===== src/rtl/sar_search_4b.sv =====
// Successive-approximation search controller.
// Drives a probe into a greater-than comparator, reads gt back and binary-searches
// the hidden target one bit per cycle, MSB first. The result is returned on a
// val/rdy output stream.
module sar_search_4b #(
    parameter int unsigned nbits = 4
) (
    input  logic             clk,
    input  logic             reset,
    input  logic             istream_val,
    output logic             istream_rdy,
    output logic [nbits-1:0] probe,
    input  logic             gt,
    output logic             ostream_val,
    input  logic             ostream_rdy,
    output logic [nbits-1:0] ostream_msg
);

    localparam int unsigned IdxW = (nbits > 1) ? $clog2(nbits) : 1;
    localparam logic [IdxW-1:0] IdxTop = IdxW'(nbits - 1);

    typedef enum logic [1:0] {
        StIdle,
        StSearch,
        StDone
    } state_e;

    state_e           state_q, state_d;
    logic [nbits-1:0] result_q, result_d;
    logic [IdxW-1:0]  idx_q, idx_d;
    logic [nbits-1:0] trial;

    // Bits below idx are always zero in result, so the OR never carries out of range.
    assign trial = result_q | (nbits'(1) << idx_q);

    // Result is driven at all times; it is only meaningful while ostream_val is high.
    assign ostream_msg = result_q;

    // Next-state and output decode; probe stays zero outside the search.
    always_comb begin
        state_d     = state_q;
        result_d    = result_q;
        idx_d       = idx_q;
        istream_rdy = 1'b0;
        ostream_val = 1'b0;
        probe       = '0;
        case (state_q)
            StIdle: begin
                istream_rdy = 1'b1;
                if (istream_val) begin
                    result_d = '0;
                    idx_d    = IdxTop;
                    state_d  = StSearch;
                end
            end
            StSearch: begin
                probe = trial;
                // Keep the trial bit only when the probe does not overshoot the target.
                if (!gt) begin
                    result_d = trial;
                end
                if (idx_q == '0) begin
                    state_d = StDone;
                end else begin
                    idx_d = idx_q - IdxW'(1);
                end
            end
            StDone: begin
                ostream_val = 1'b1;
                if (ostream_rdy) begin
                    state_d = StIdle;
                end
            end
            default: begin
                state_d = StIdle;
            end
        endcase
    end

    // State registers; reset abandons any search in flight.
    always_ff @(posedge clk or posedge reset) begin
        if (reset) begin
            state_q  <= StIdle;
            result_q <= '0;
            idx_q    <= '0;
        end else begin
            state_q  <= state_d;
            result_q <= result_d;
            idx_q    <= idx_d;
        end
    end

endmodule


===== config.mk =====
export PLATFORM = ihp-sg13g2
export DESIGN_NAME = sar_search_4b
export DESIGN_NICKNAME = d
export VERILOG_FILES = /design/src/rtl/sar_search_4b.sv
export SDC_FILE = /design/constraint.sdc
export NUM_CORES = 1
export LEC_CHECK = 0
export ABC_AREA = 1
export BUFFER_PORTS_ARGS = -buffer_cell sg13g2_buf_2
export CAP_MARGIN = 10
export CELL_PAD_IN_SITES_DETAIL_PLACEMENT = 1
export CELL_PAD_IN_SITES_GLOBAL_PLACEMENT = 2
export CORE_AREA = 17 17 80 83
export DETAILED_ROUTE_END_ITERATION = 12
export DIE_AREA = 0 0 97 100
export PLACE_DENSITY = 0.65
export SKIP_LAST_GASP = 1
export SLEW_MARGIN = 20
export SYNTH_ARGS = -nofsm -noshare
export SYNTH_HDL_FRONTEND = slang
export SYNTH_SLANG_ARGS = --single-unit

===== constraint.sdc =====
create_clock -name clk -period 0.8 [get_ports clk]
set_input_delay 0.04 -clock clk [delete_from_list [all_inputs] [get_ports clk]]
set_output_delay 0.04 -clock clk [all_outputs]
set_load 0.005 [all_outputs]

===== ihp-sg13g2_excerpts/config.mk =====
# Excerpt of ihp-sg13g2/config.mk
# A value set with ?= is a default, which the design's own settings replace.
export DONT_USE_CELLS += \
sg13g2_lgcp_1 \
sg13g2_sighold \
sg13g2_slgcp_1 \
sg13g2_dfrbp_2
export MIN_ROUTING_LAYER    ?= Metal2
export MAX_ROUTING_LAYER    ?= Metal5

===== ihp-sg13g2_excerpts/tech.lef =====
# Excerpt of ihp-sg13g2/lef/sg13g2_tech.lef
LAYER Metal1
  TYPE ROUTING ;
  DIRECTION HORIZONTAL ;
  PITCH 0.42 ;
  WIDTH 0.16 ;
END Metal1
LAYER Metal2
  TYPE ROUTING ;
  DIRECTION VERTICAL ;
  PITCH 0.48 ;
  WIDTH 0.20 ;
END Metal2
LAYER Metal3
  TYPE ROUTING ;
  DIRECTION HORIZONTAL ;
  PITCH 0.42 ;
  WIDTH 0.20 ;
END Metal3
LAYER Metal4
  TYPE ROUTING ;
  DIRECTION VERTICAL ;
  PITCH 0.48 ;
  WIDTH 0.20 ;
END Metal4
LAYER Metal5
  TYPE ROUTING ;
  DIRECTION HORIZONTAL ;
  PITCH 0.42 ;
  WIDTH 0.20 ;
END Metal5
# Excerpt of ihp-sg13g2/lef/sg13g2_stdcell.lef
SITE CoreSite
  CLASS CORE ;
  SIZE 0.48 BY 3.78 ;
END CoreSite

===== ihp-sg13g2_excerpts/setRC.tcl =====
# Excerpt of ihp-sg13g2/setRC.tcl
# Resistance in kohm and capacitance in pF, per um of wire. Final timing uses extracted values instead.
set_layer_rc -layer Metal2 -resistance 2.53519E-03 -capacitance 1.69121E-04
set_layer_rc -layer Metal3 -resistance 1.54329E-03 -capacitance 1.82832E-04
set_layer_rc -layer Metal4 -resistance 6.31424E-04 -capacitance 1.66454E-04
set_layer_rc -layer Metal5 -resistance 6.84051E-04 -capacitance 8.57431E-05
set_wire_rc -signal -resistance 2.07259E-03 -capacitance 1.73072E-04
set_wire_rc -clock -resistance 2.48603E-03 -capacitance 1.44812E-04

===== ihp-sg13g2_excerpts/cells.lib =====
/* An excerpt, not the whole library; the values are those that the flow read. It holds, for a
   selection of cell families, the type with the most instances after synthesis (run 1). It also
   covers part of the worst setup path after layout (run 1). Some of that path's arcs have their
   delay table, with only the index points near the path's slews and loads. The other tables are
   samples, cut to their first index points. Everything else is left out. */
/* ihp-sg13g2/lib/sg13g2_stdcell_typ_1p20V_25C.lib */
library (sg13g2_stdcell_typ_1p20V_25C) {
  delay_model : table_lookup;
  capacitive_load_unit (1,pf);
  leakage_power_unit : "1pW";
  time_unit : "1ns";
  voltage_unit : "1V";
  input_threshold_pct_fall : 50;
  input_threshold_pct_rise : 50;
  nom_temperature : 25;
  nom_voltage : 1.2;
  output_threshold_pct_fall : 50;
  output_threshold_pct_rise : 50;
  slew_lower_threshold_pct_fall : 20;
  slew_lower_threshold_pct_rise : 20;
  slew_upper_threshold_pct_fall : 80;
  slew_upper_threshold_pct_rise : 80;
  operating_conditions (sg13g2_stdcell_typ_1p20V_25C) {
    process : 1;
    temperature : 25;
    voltage : 1.2;
  }
  power_lut_template (POWER_7x7ds1) {
    variable_1 : input_transition_time;
    variable_2 : total_output_net_capacitance;
  }
  lu_table_template (TIMING_DELAY_7x7ds1) {
    variable_1 : input_net_transition;
    variable_2 : total_output_net_capacitance;
  }
  power_lut_template (passive_POWER_7x1ds1) {
    variable_1 : input_transition_time;
  }
  cell (sg13g2_buf_2) {
    area : 9.072;
    pin (X) {
      direction : "output";
      function : "A";
      timing () {
        related_pin : "A";
        timing_sense : positive_unate;
        timing_type : combinational;
        cell_rise (TIMING_DELAY_7x7ds1) {
          index_1 ("0.0186, 0.0966");
          index_2 ("0.001, 0.0468");
          values ( \
            "0.0560683, 0.126202", \
            "0.0935084, 0.164723" \
          );
        }
      }
    }
    pin (A) {
      direction : "input";
      capacitance : 0.00261926;
    }
  }
  cell (sg13g2_dfrbpq_1) {
    area : 48.9888;
    cell_leakage_power : 510.516;
    pin (Q) {
      direction : "output";
      function : "IQ";
    }
    pin (CLK) {
      direction : "input";
      capacitance : 0.00276968;
      internal_power () {
        rise_power (passive_POWER_7x1ds1) {
          index_1 ("0.0186, 0.0966");
          values ( \
            "0.0110468, 0.0106605" \
          );
        }
      }
    }
    pin (D) {
      direction : "input";
      capacitance : 0.00141962;
    }
    pin (RESET_B) {
      direction : "input";
      capacitance : 0.00508666;
    }
    ff (IQ,IQN) {
      clear : "RESET_B'";
      clocked_on : "CLK";
      next_state : "D";
    }
  }
  cell (sg13g2_dfrbpq_2) {
    area : 50.8032;
    pin (Q) {
      direction : "output";
      function : "IQ";
      timing () {
        related_pin : "CLK";
        timing_sense : non_unate;
        timing_type : rising_edge;
        cell_fall (TIMING_DELAY_7x7ds1) {
          index_1 ("0.0186, 0.0966");
          index_2 ("0.001, 0.0468");
          values ( \
            "0.166796, 0.229169", \
            "0.204373, 0.266674" \
          );
        }
      }
    }
    pin (CLK) {
      direction : "input";
      capacitance : 0.00277906;
    }
    pin (D) {
      direction : "input";
      capacitance : 0.00142328;
    }
    pin (RESET_B) {
      direction : "input";
      capacitance : 0.00513072;
    }
    ff (IQ,IQN) {
      clear : "RESET_B'";
      clocked_on : "CLK";
      next_state : "D";
    }
  }
  cell (sg13g2_inv_1) {
    area : 5.4432;
    cell_leakage_power : 63.0032;
    pin (Y) {
      direction : "output";
      function : "!(A)";
    }
    pin (A) {
      direction : "input";
      capacitance : 0.00286745;
    }
  }
  cell (sg13g2_inv_4) {
    area : 10.8864;
    pin (Y) {
      direction : "output";
      function : "!(A)";
      timing () {
        related_pin : "A";
        timing_sense : negative_unate;
        timing_type : combinational;
        cell_rise (TIMING_DELAY_7x7ds1) {
          index_1 ("0.0186, 0.0966");
          index_2 ("0.001, 0.0936, 0.156");
          values ( \
            "0.01671, 0.0844096, 0.127816", \
            "0.031066, 0.126824, 0.17191" \
          );
        }
      }
    }
    pin (A) {
      direction : "input";
      capacitance : 0.0112211;
    }
  }
  cell (sg13g2_nand2_1) {
    area : 7.2576;
    cell_leakage_power : 81.2456;
    pin (Y) {
      direction : "output";
      function : "!(A*B)";
      internal_power () {
        related_pin : "B";
        rise_power (POWER_7x7ds1) {
          index_1 ("0.0186, 0.0966, 0.174");
          index_2 ("0.001, 0.0234, 0.039");
          values ( \
            "0.00191815, 0.00206323, 0.00203896", \
            "0.00176814, 0.00192937, 0.00193448", \
            "0.00188254, 0.00186873, 0.00190522" \
          );
        }
      }
    }
    pin (A) {
      direction : "input";
      capacitance : 0.00288593;
    }
    pin (B) {
      direction : "input";
      capacitance : 0.00297812;
    }
  }
  cell (sg13g2_nand2_2) {
    area : 10.8864;
    pin (Y) {
      direction : "output";
      function : "!(A*B)";
      timing () {
        related_pin : "B";
        timing_sense : negative_unate;
        timing_type : combinational;
        cell_fall (TIMING_DELAY_7x7ds1) {
          index_1 ("0.0186, 0.0966, 0.174");
          index_2 ("0.001, 0.0468");
          values ( \
            "0.0335398, 0.133185", \
            "0.0573555, 0.170153", \
            "0.0707263, 0.201703" \
          );
        }
      }
    }
    pin (A) {
      direction : "input";
      capacitance : 0.00559162;
    }
    pin (B) {
      direction : "input";
      capacitance : 0.00571313;
    }
  }
  cell (sg13g2_nor2_1) {
    area : 7.2576;
    cell_leakage_power : 82.9235;
    pin (Y) {
      direction : "output";
      function : "!(A+B)";
    }
    pin (A) {
      direction : "input";
      capacitance : 0.00304068;
    }
    pin (B) {
      direction : "input";
      capacitance : 0.00291906;
    }
  }
  cell (sg13g2_nor2_2) {
    area : 10.8864;
    pin (Y) {
      direction : "output";
      function : "!(A+B)";
      timing () {
        related_pin : "A";
        timing_sense : negative_unate;
        timing_type : combinational;
        cell_rise (TIMING_DELAY_7x7ds1) {
          index_1 ("0.0966, 0.174");
          index_2 ("0.001, 0.0234, 0.039");
          values ( \
            "0.0627281, 0.136898, 0.183051", \
            "0.0745904, 0.16073, 0.209575" \
          );
        }
      }
    }
    pin (A) {
      direction : "input";
      capacitance : 0.00580332;
    }
    pin (B) {
      direction : "input";
      capacitance : 0.00560432;
    }
  }
}

== Use of the excerpt's cells after synthesis (run 1) ==
{| class="wikitable"
|+ Instances and area
! cell !! number !! total area (um2)
|-
| nand2_1 || 17 || 123.4
|-
| dfrbpq_1 || 8 || 391.9
|-
| nor2_1 || 6 || 43.5
|-
| inv_1 || 6 || 32.7
|-
| nand2_2 || 5 || 54.4
|-
| nor2_2 || 2 || 21.8
|-
| types not in the excerpt (5) || 10 || 88.9
|-
| total || 54 || 756.6
|}

== Worst setup path after layout (run 1), arc by arc ==
Loads are pin plus wire capacitance. Wire resistance can move a delay away from a plain table lookup.

* Path kind: register to output
* Launch clock arrival: 0.1476 ns

{| class="wikitable"
|+ Arcs
! cell !! arc !! transitions !! wire delay to the input (ns) !! input slew (ns) !! fanout !! output load (pF) !! cell delay (ns)
|-
| dfrbpq_2 || CLK->Q || rise->fall || 0.0000 || 0.0444 || 3 || 0.0211 || 0.2065
|-
| inv_4 || A->Y || fall->rise || 0.0002 || 0.0449 || 2 || 0.0106 || 0.0295
|-
| nand2_2 || B->Y || rise->fall || 0.0001 || 0.0227 || 6 || 0.0388 || 0.1172
|-
| nor2_2 || A->Y || fall->rise || 0.0006 || 0.1281 || 2 || 0.0109 || 0.1025
|-
| buf_2 || A->X || rise->rise || 0.0001 || 0.0703 || 1 || 0.0076 || 0.0911
|}

* Arrival time: 0.6954 ns
* Data required time: 0.7600 ns
* Path slack: 0.0646 ns

==> results of run 1 <==
==> stage by stage <==
| step | power [mW] | setup TNS (ns) | cells | instance area, um2 | util |
|---|---|---|---|---|---|
| after CTS | 1.71 | -0.0228 | 71 | 914 | 0.242 |
| after global placement | 1.54 | 0 | 68 | 884 | 0.234 |
| final | 1.78 | 0 | 76 | 973 | 0.258 |
| after detailed placement | 1.54 | 0 | 68 | 884 | 0.234 |
| after floorplan | 1.25 | 0 | 54 | 757 | - |
| after global routing | 1.94 | -0.00232 | 76 | 973 | 0.258 |
==> flip-flops by register name, indices dropped and copies added, names as in the netlist <==
name,cells
ostream_msg,4
idx_q,2
state_q,2
==> repair_timing <==
| item | CTS | global route |
|---|---|---|
| pin swaps | 0 | 2 |
| setup endpoints to repair | 2 | 5 |
| hold endpoints to repair | 0 | 0 |
| hold buffers | 0 | 0 |
| cloned | 0 | 0 |
| setup buffers | 0 | 5 |
| gates resized for setup | 1 | 7 |
==> synthesized netlist by cell type (all sizes together) <==
cell,instances
nand3,4
o21ai,1
nor2,8
nand2,22
a21oi,3
dfrbpq,8
nand2b,1
inv,7
==> kinds of logic (layout without fill, tap and decap cells) <==
family / count (synthesis) / count (layout) / synth area share
AND/OR/NAND/NOR: 35 / 35 / 0.381
flip-flops: 8 / 8 / 0.518
buffers and inverters: 7 / 29 / 0.0528
AO/OA/AOI/OAI: 4 / 4 / 0.0480
==> cell type report <==
cell class,instances,area (um2),area share
Multi-Input combinational cell,39,341,0.351
Sequential cell,8,397,0.409
Clock buffer,3,27.2,0.0280
Timing Repair Buffer,19,163,0.168
Inverter,7,43.5,0.0448
==> power groups by stage <==
stage	combinational [mW]	sequential, mW	clock [mW]
after detailed placement	0.654	0.883	0
final	0.736	0.886	0.160
after global placement	0.654	0.882	0
after global routing	0.852	0.905	0.181
after floorplan	0.389	0.857	0
after CTS	0.669	0.875	0.166
==> critical path, cell delays in order, from the launching register on <==
cell      delay [ns]
dfrbpq_2        0.21
inv_4           0.03
nand2_2         0.12
nor2_2          0.10
buf_2           0.09
==> metal layers <==
layer   vias up  wire, um
Metal4        0        12
Metal2      162       963
Metal1      217         -
Metal3        2       731
Metal5        -         0
==> final timing paths <==
kind,startpoint,endpoint,slack (ns),depth (start not counted)
setup / recovery,state_q[1],probe[0],0.06,4
hold / removal,ostream_rdy,state_q[1],0.1,3
setup reg to reg,state_q[1],ostream_msg[3],0.08,6
hold reg to reg,ostream_msg[3],ostream_msg[3],0.32,2
max in group asynchronous,reset,ostream_msg[3],0.50,2
min in group asynchronous,reset,ostream_msg[0],0.27,2
==> flow_summary.json, run 1 <==
{
  "swShare": 0.339,
  "floorplan.die_area_um2": 9700,
  "synth_top_cell_area_share": 0.518,
  "path_class": "reg -> out",
  "fin_skew_ns": 0.00661,
  "yosysUniqueCellTypes": 11,
  "clk_pin_slew_ns": 0.04,
  "synth.net_count": 59,
  "max_freq_mhz": 1360,
  "worstPathRequired_ns": 0.76,
  "place_hpwl_um": 1370,
  "antenna_found_initial": 0,
  "syn_area_per_cell_um2": 14.0,
  "yosys-top-cells-area": "dfrbpq_1 52%, nand2_1 16%, nand2_2 7.2%",
  "seqPwrFrac": 0.497,
  "antenna-diode-count": 0,
  "ys_ff_latch": 8,
  "start_util": 0.200,
  "numCtsBuffers": 3,
  "gr-total-overflow": 0,
  "core_um2": 3770,
  "drive_gt1_frac": 0.421,
  "status": "finished clean",
  "use_metal3": 0.0410,
  "dr.pass1.iters": 2,
  "intPower_mw": 1.18,
  "vias": 381,
  "drcViolationCount": 0,
  "max_slew_margin": 0.909,
  "wl_per_cell_um": 22.5,
  "place_ws_ns": 0.0741,
  "synth.yosys.seq_area_share": 0.518,
  "fillers": 301,
  "syn_to_final_growth_pct": 28.5,
  "postSynthCellCount": 54,
  "drv_cap": 0,
  "final_nets": 83,
  "ys_warn_count": 1,
  "cts_buffer_depth": 2,
  "wirelength_um": 1710,
  "endpoint_kind": "primary output",
  "grt-busiest-layer": "Metal2",
  "syn_area_um2": 757,
  "tightest_slew_ns": 0.228,
  "pwr-share-comb": 0.413,
  "ant_nets": 0,
  "clock_latency_ns": 0.15,
  "most-common-layout-cells": "17 x nand2_1, 17 x buf_2, 6 x inv_1",
  "die_h_um": 100,
  "setup_viol": 0,
  "grt_max_degree": 9,
  "io_pins": 15,
  "use_metal4": 0,
  "start_kind": "register",
  "grt_pass1_vias": 401,
  "fin_ws_ns": 0.0646,
  "via_per_inst": 5.01,
  "clkSinkCount": 8,
  "tritoncts": "done",
  "fp-row-count": 16,
  "synth_top_area_cell": "dfrbpq_1",
  "period_share": 0.919,
  "clockPowerShare": 0.090,
  "drv_slew": 0,
  "holdWs_ns": 0.0978,
  "critPathMaxFanout": 6,
  "hp-class": "in -> reg",
  "power.leakage_nw": 171,
  "crit_arrival_ns": 0.70,
  "track_usage": 0.0267,
  "p_sw_uw": 604,
  "ctsHtreeMaxLevel": 1,
  "drv_fanout": 0,
  "final-hold-violation-count": 0,
  "grt_pass1_wl_um": 2590,
  "finalCriticalPeriod_ns": 0.735,
  "place_congestion": 0.464,
  "io_buffers": 14,
  "use_metal2": 0.0703,
  "ir_drop_mv": 6.29,
  "root_buffer": "buf_2",
  "drtIter0Drc": 26,
  "die_w_um": 97,
  "num_tap_cells": 0,
  "cellPowerDensity_nw_per_um2": 1830
}
Power figures use the tool's default switching activity.
==> run 2, diff against run 1 <==
- clock period: 0.8 -> 0.9 ns (I/O delays scaled with it)
==> run 2 against run 1 <==
Combinational power shrank 24%; register-to-register slack gained 0.10 ns; routed wire length down 3.7%; power decreased by 17%; critical path type unchanged; cell count fell by 6.6%; sequential power down 13%; first-iteration DRC count decreased by 23%; clock-buffer cell count unchanged; largest cell class unchanged.
==> flow_summary.json, run 2 (same netlist as run 1, synthesis figures left out) <==
{
  "status": "finished clean",
  "fin_skew_ns": 0.00713,
  "grt_pass1_vias": 401,
  "die_h_um": 100,
  "p_sw_uw": 492,
  "most-common-layout-cells": "17 x nand2_1, 17 x buf_2, 8 x dfrbpq_1, 6 x inv_1, 6 x nor2_1",
  "max_slew_margin": 0.909,
  "antenna_found_initial": 0,
  "grt_max_degree": 9,
  "wirelength_um": 1640,
  "clkSinkCount": 8,
  "tritoncts": "done",
  "num_tap_cells": 0,
  "drive_gt1_frac": 0.352,
  "worstPathRequired_ns": 0.85,
  "cts_setup_buffers": 0,
  "numCtsBuffers": 3,
  "cp_cell_sequence": "inv_2 > nand2_2 > nor2_1 > buf_2",
  "max_freq_mhz": 1260,
  "intPower_uw": 986,
  "crit_start": "state_q[1]",
  "ir_drop_mv": 4.25,
  "track_usage": 0.0267,
  "tightest_slew_ns": 0.228,
  "fin_util": 0.241,
  "cpPeakStageDelay_ns": 0.21,
  "power.total_mw": 1.48,
  "endpoint_kind": "primary output",
  "start_util": 0.200,
  "drtIter0Drc": 20,
  "cts_buffer_depth": 2,
  "fillers": 302,
  "slowest_stage": "dfrbpq_1",
  "ant_nets": 0,
  "clk_pin_slew_ns": 0.04,
  "seqPwrFrac": 0.524,
  "place_hpwl_um": 1370,
  "core_um2": 3770,
  "hp-class": "in -> reg",
  "grt_pass1_wl_um": 2590,
  "start_kind": "register",
  "floorplan.die_area_um2": 9700,
  "crit_arrival_ns": 0.75,
  "wl_per_cell_um": 23.1,
  "crit_buf_inv": 2,
  "root_buffer": "buf_2",
  "io_buffers": 14,
  "die_w_um": 97,
  "pwr-share-comb": 0.378,
  "via_per_inst": 4.96,
  "final_nets": 78,
  "gr-total-overflow": 0,
  "fin_tns_setup_ns": 0,
  "setup_viol": 0,
  "syn_to_final_growth_pct": 20.4,
  "hold_start": "ostream_rdy",
  "drcViolationCount": 0,
  "power.leakage_nw": 174,
  "final-hold-violation-count": 0,
  "ctsHtreeMaxLevel": 1,
  "largest_register_ffs": 4,
  "clock_latency_ns": 0.16,
  "rsz0062_at_grt": "no",
  "cellPowerDensity_nw_per_um2": 1620,
  "place_congestion": 0.464,
  "post-place-cells": 68,
  "seq_area_um2": 392,
  "drv_fanout": 0,
  "path_class": "reg -> out",
  "period_share": 0.882,
  "antenna-diode-count": 0,
  "drv_cap": 0,
  "swShare": 0.333,
  "clockPowerShare": 0.097,
  "timing.rr.start": "state_q[1]",
  "path_delay_family": "simple AND/OR/NAND/NOR gates",
  "dr.pass1.iters": 2,
  "io_pins": 15,
  "multiInputGateArea_um2": 325,
  "drv_slew": 0,
  "vias": 352,
  "cts_resized": 0,
  "fp-row-count": 16,
  "cts_hold_buf": 0,
  "finalNonFillerCells": 71,
  "finalCriticalPeriod_ns": 0.793,
  "critPathMaxFanout": 6
}
-- run 2: worst register-to-register path: cells and delay by family (launching register included) --
family           cells  stage delay, ns
flip-flops           1            0.21
AND/OR/NAND/NOR      5            0.40
-- run 2: worst paths after layout --
check	end	slack, ns	cells after the start
hold / removal	state_q[1]	0.10	3
setup / recovery	probe[2]	0.11	4
setup reg to reg	ostream_msg[2]	0.18	5
min in group asynchronous	ostream_msg[0]	0.28	2
max in group asynchronous	ostream_msg[3]	0.59	2
hold reg to reg	ostream_msg[3]	0.33	2
-- run 2: routing by layer --
layer | track usage | part of all wire | wire length (um) | vias to the layer above
Metal4 | 0 | 0 | 0 | 0
Metal3 | 0.0410 | 0.43 | 706 | 0
Metal2 | 0.0703 | 0.57 | 936 | 145
Metal5 | 0 | 0 | 0 | -
Metal1 | - | - | - | 207
-- run 2: layout make-up --
type | instances | area share
clock buffer | 3 | 0.0299
inverter | 7 | 0.0438
multi-input combinational | 39 | 0.357
sequential | 8 | 0.430
timing repair buffer | 14 | 0.139
-- run 2: power by group through the flow --
stage,sequential (mW),clock (mW),combinational (mW)
floorplan,0.762,0,0.346
global placement,0.784,0,0.582
detailed placement,0.785,0,0.581
CTS,0.778,0.148,0.586
global route,0.791,0.161,0.663
finish,0.775,0.144,0.559
-- run 2: through the flow --
stage          hold slack [ns]  instance area, um2  worst slack (ns)
2_1_floorplan            0.170                 757             0.262
3_3_place_gp             0.252                 884             0.173
3_5_place_dp             0.264                 884             0.174
4_1_cts                  0.100                 911            0.0709
5_1_grt                 0.0988                 911            0.0161
6_report                 0.102                 911             0.107
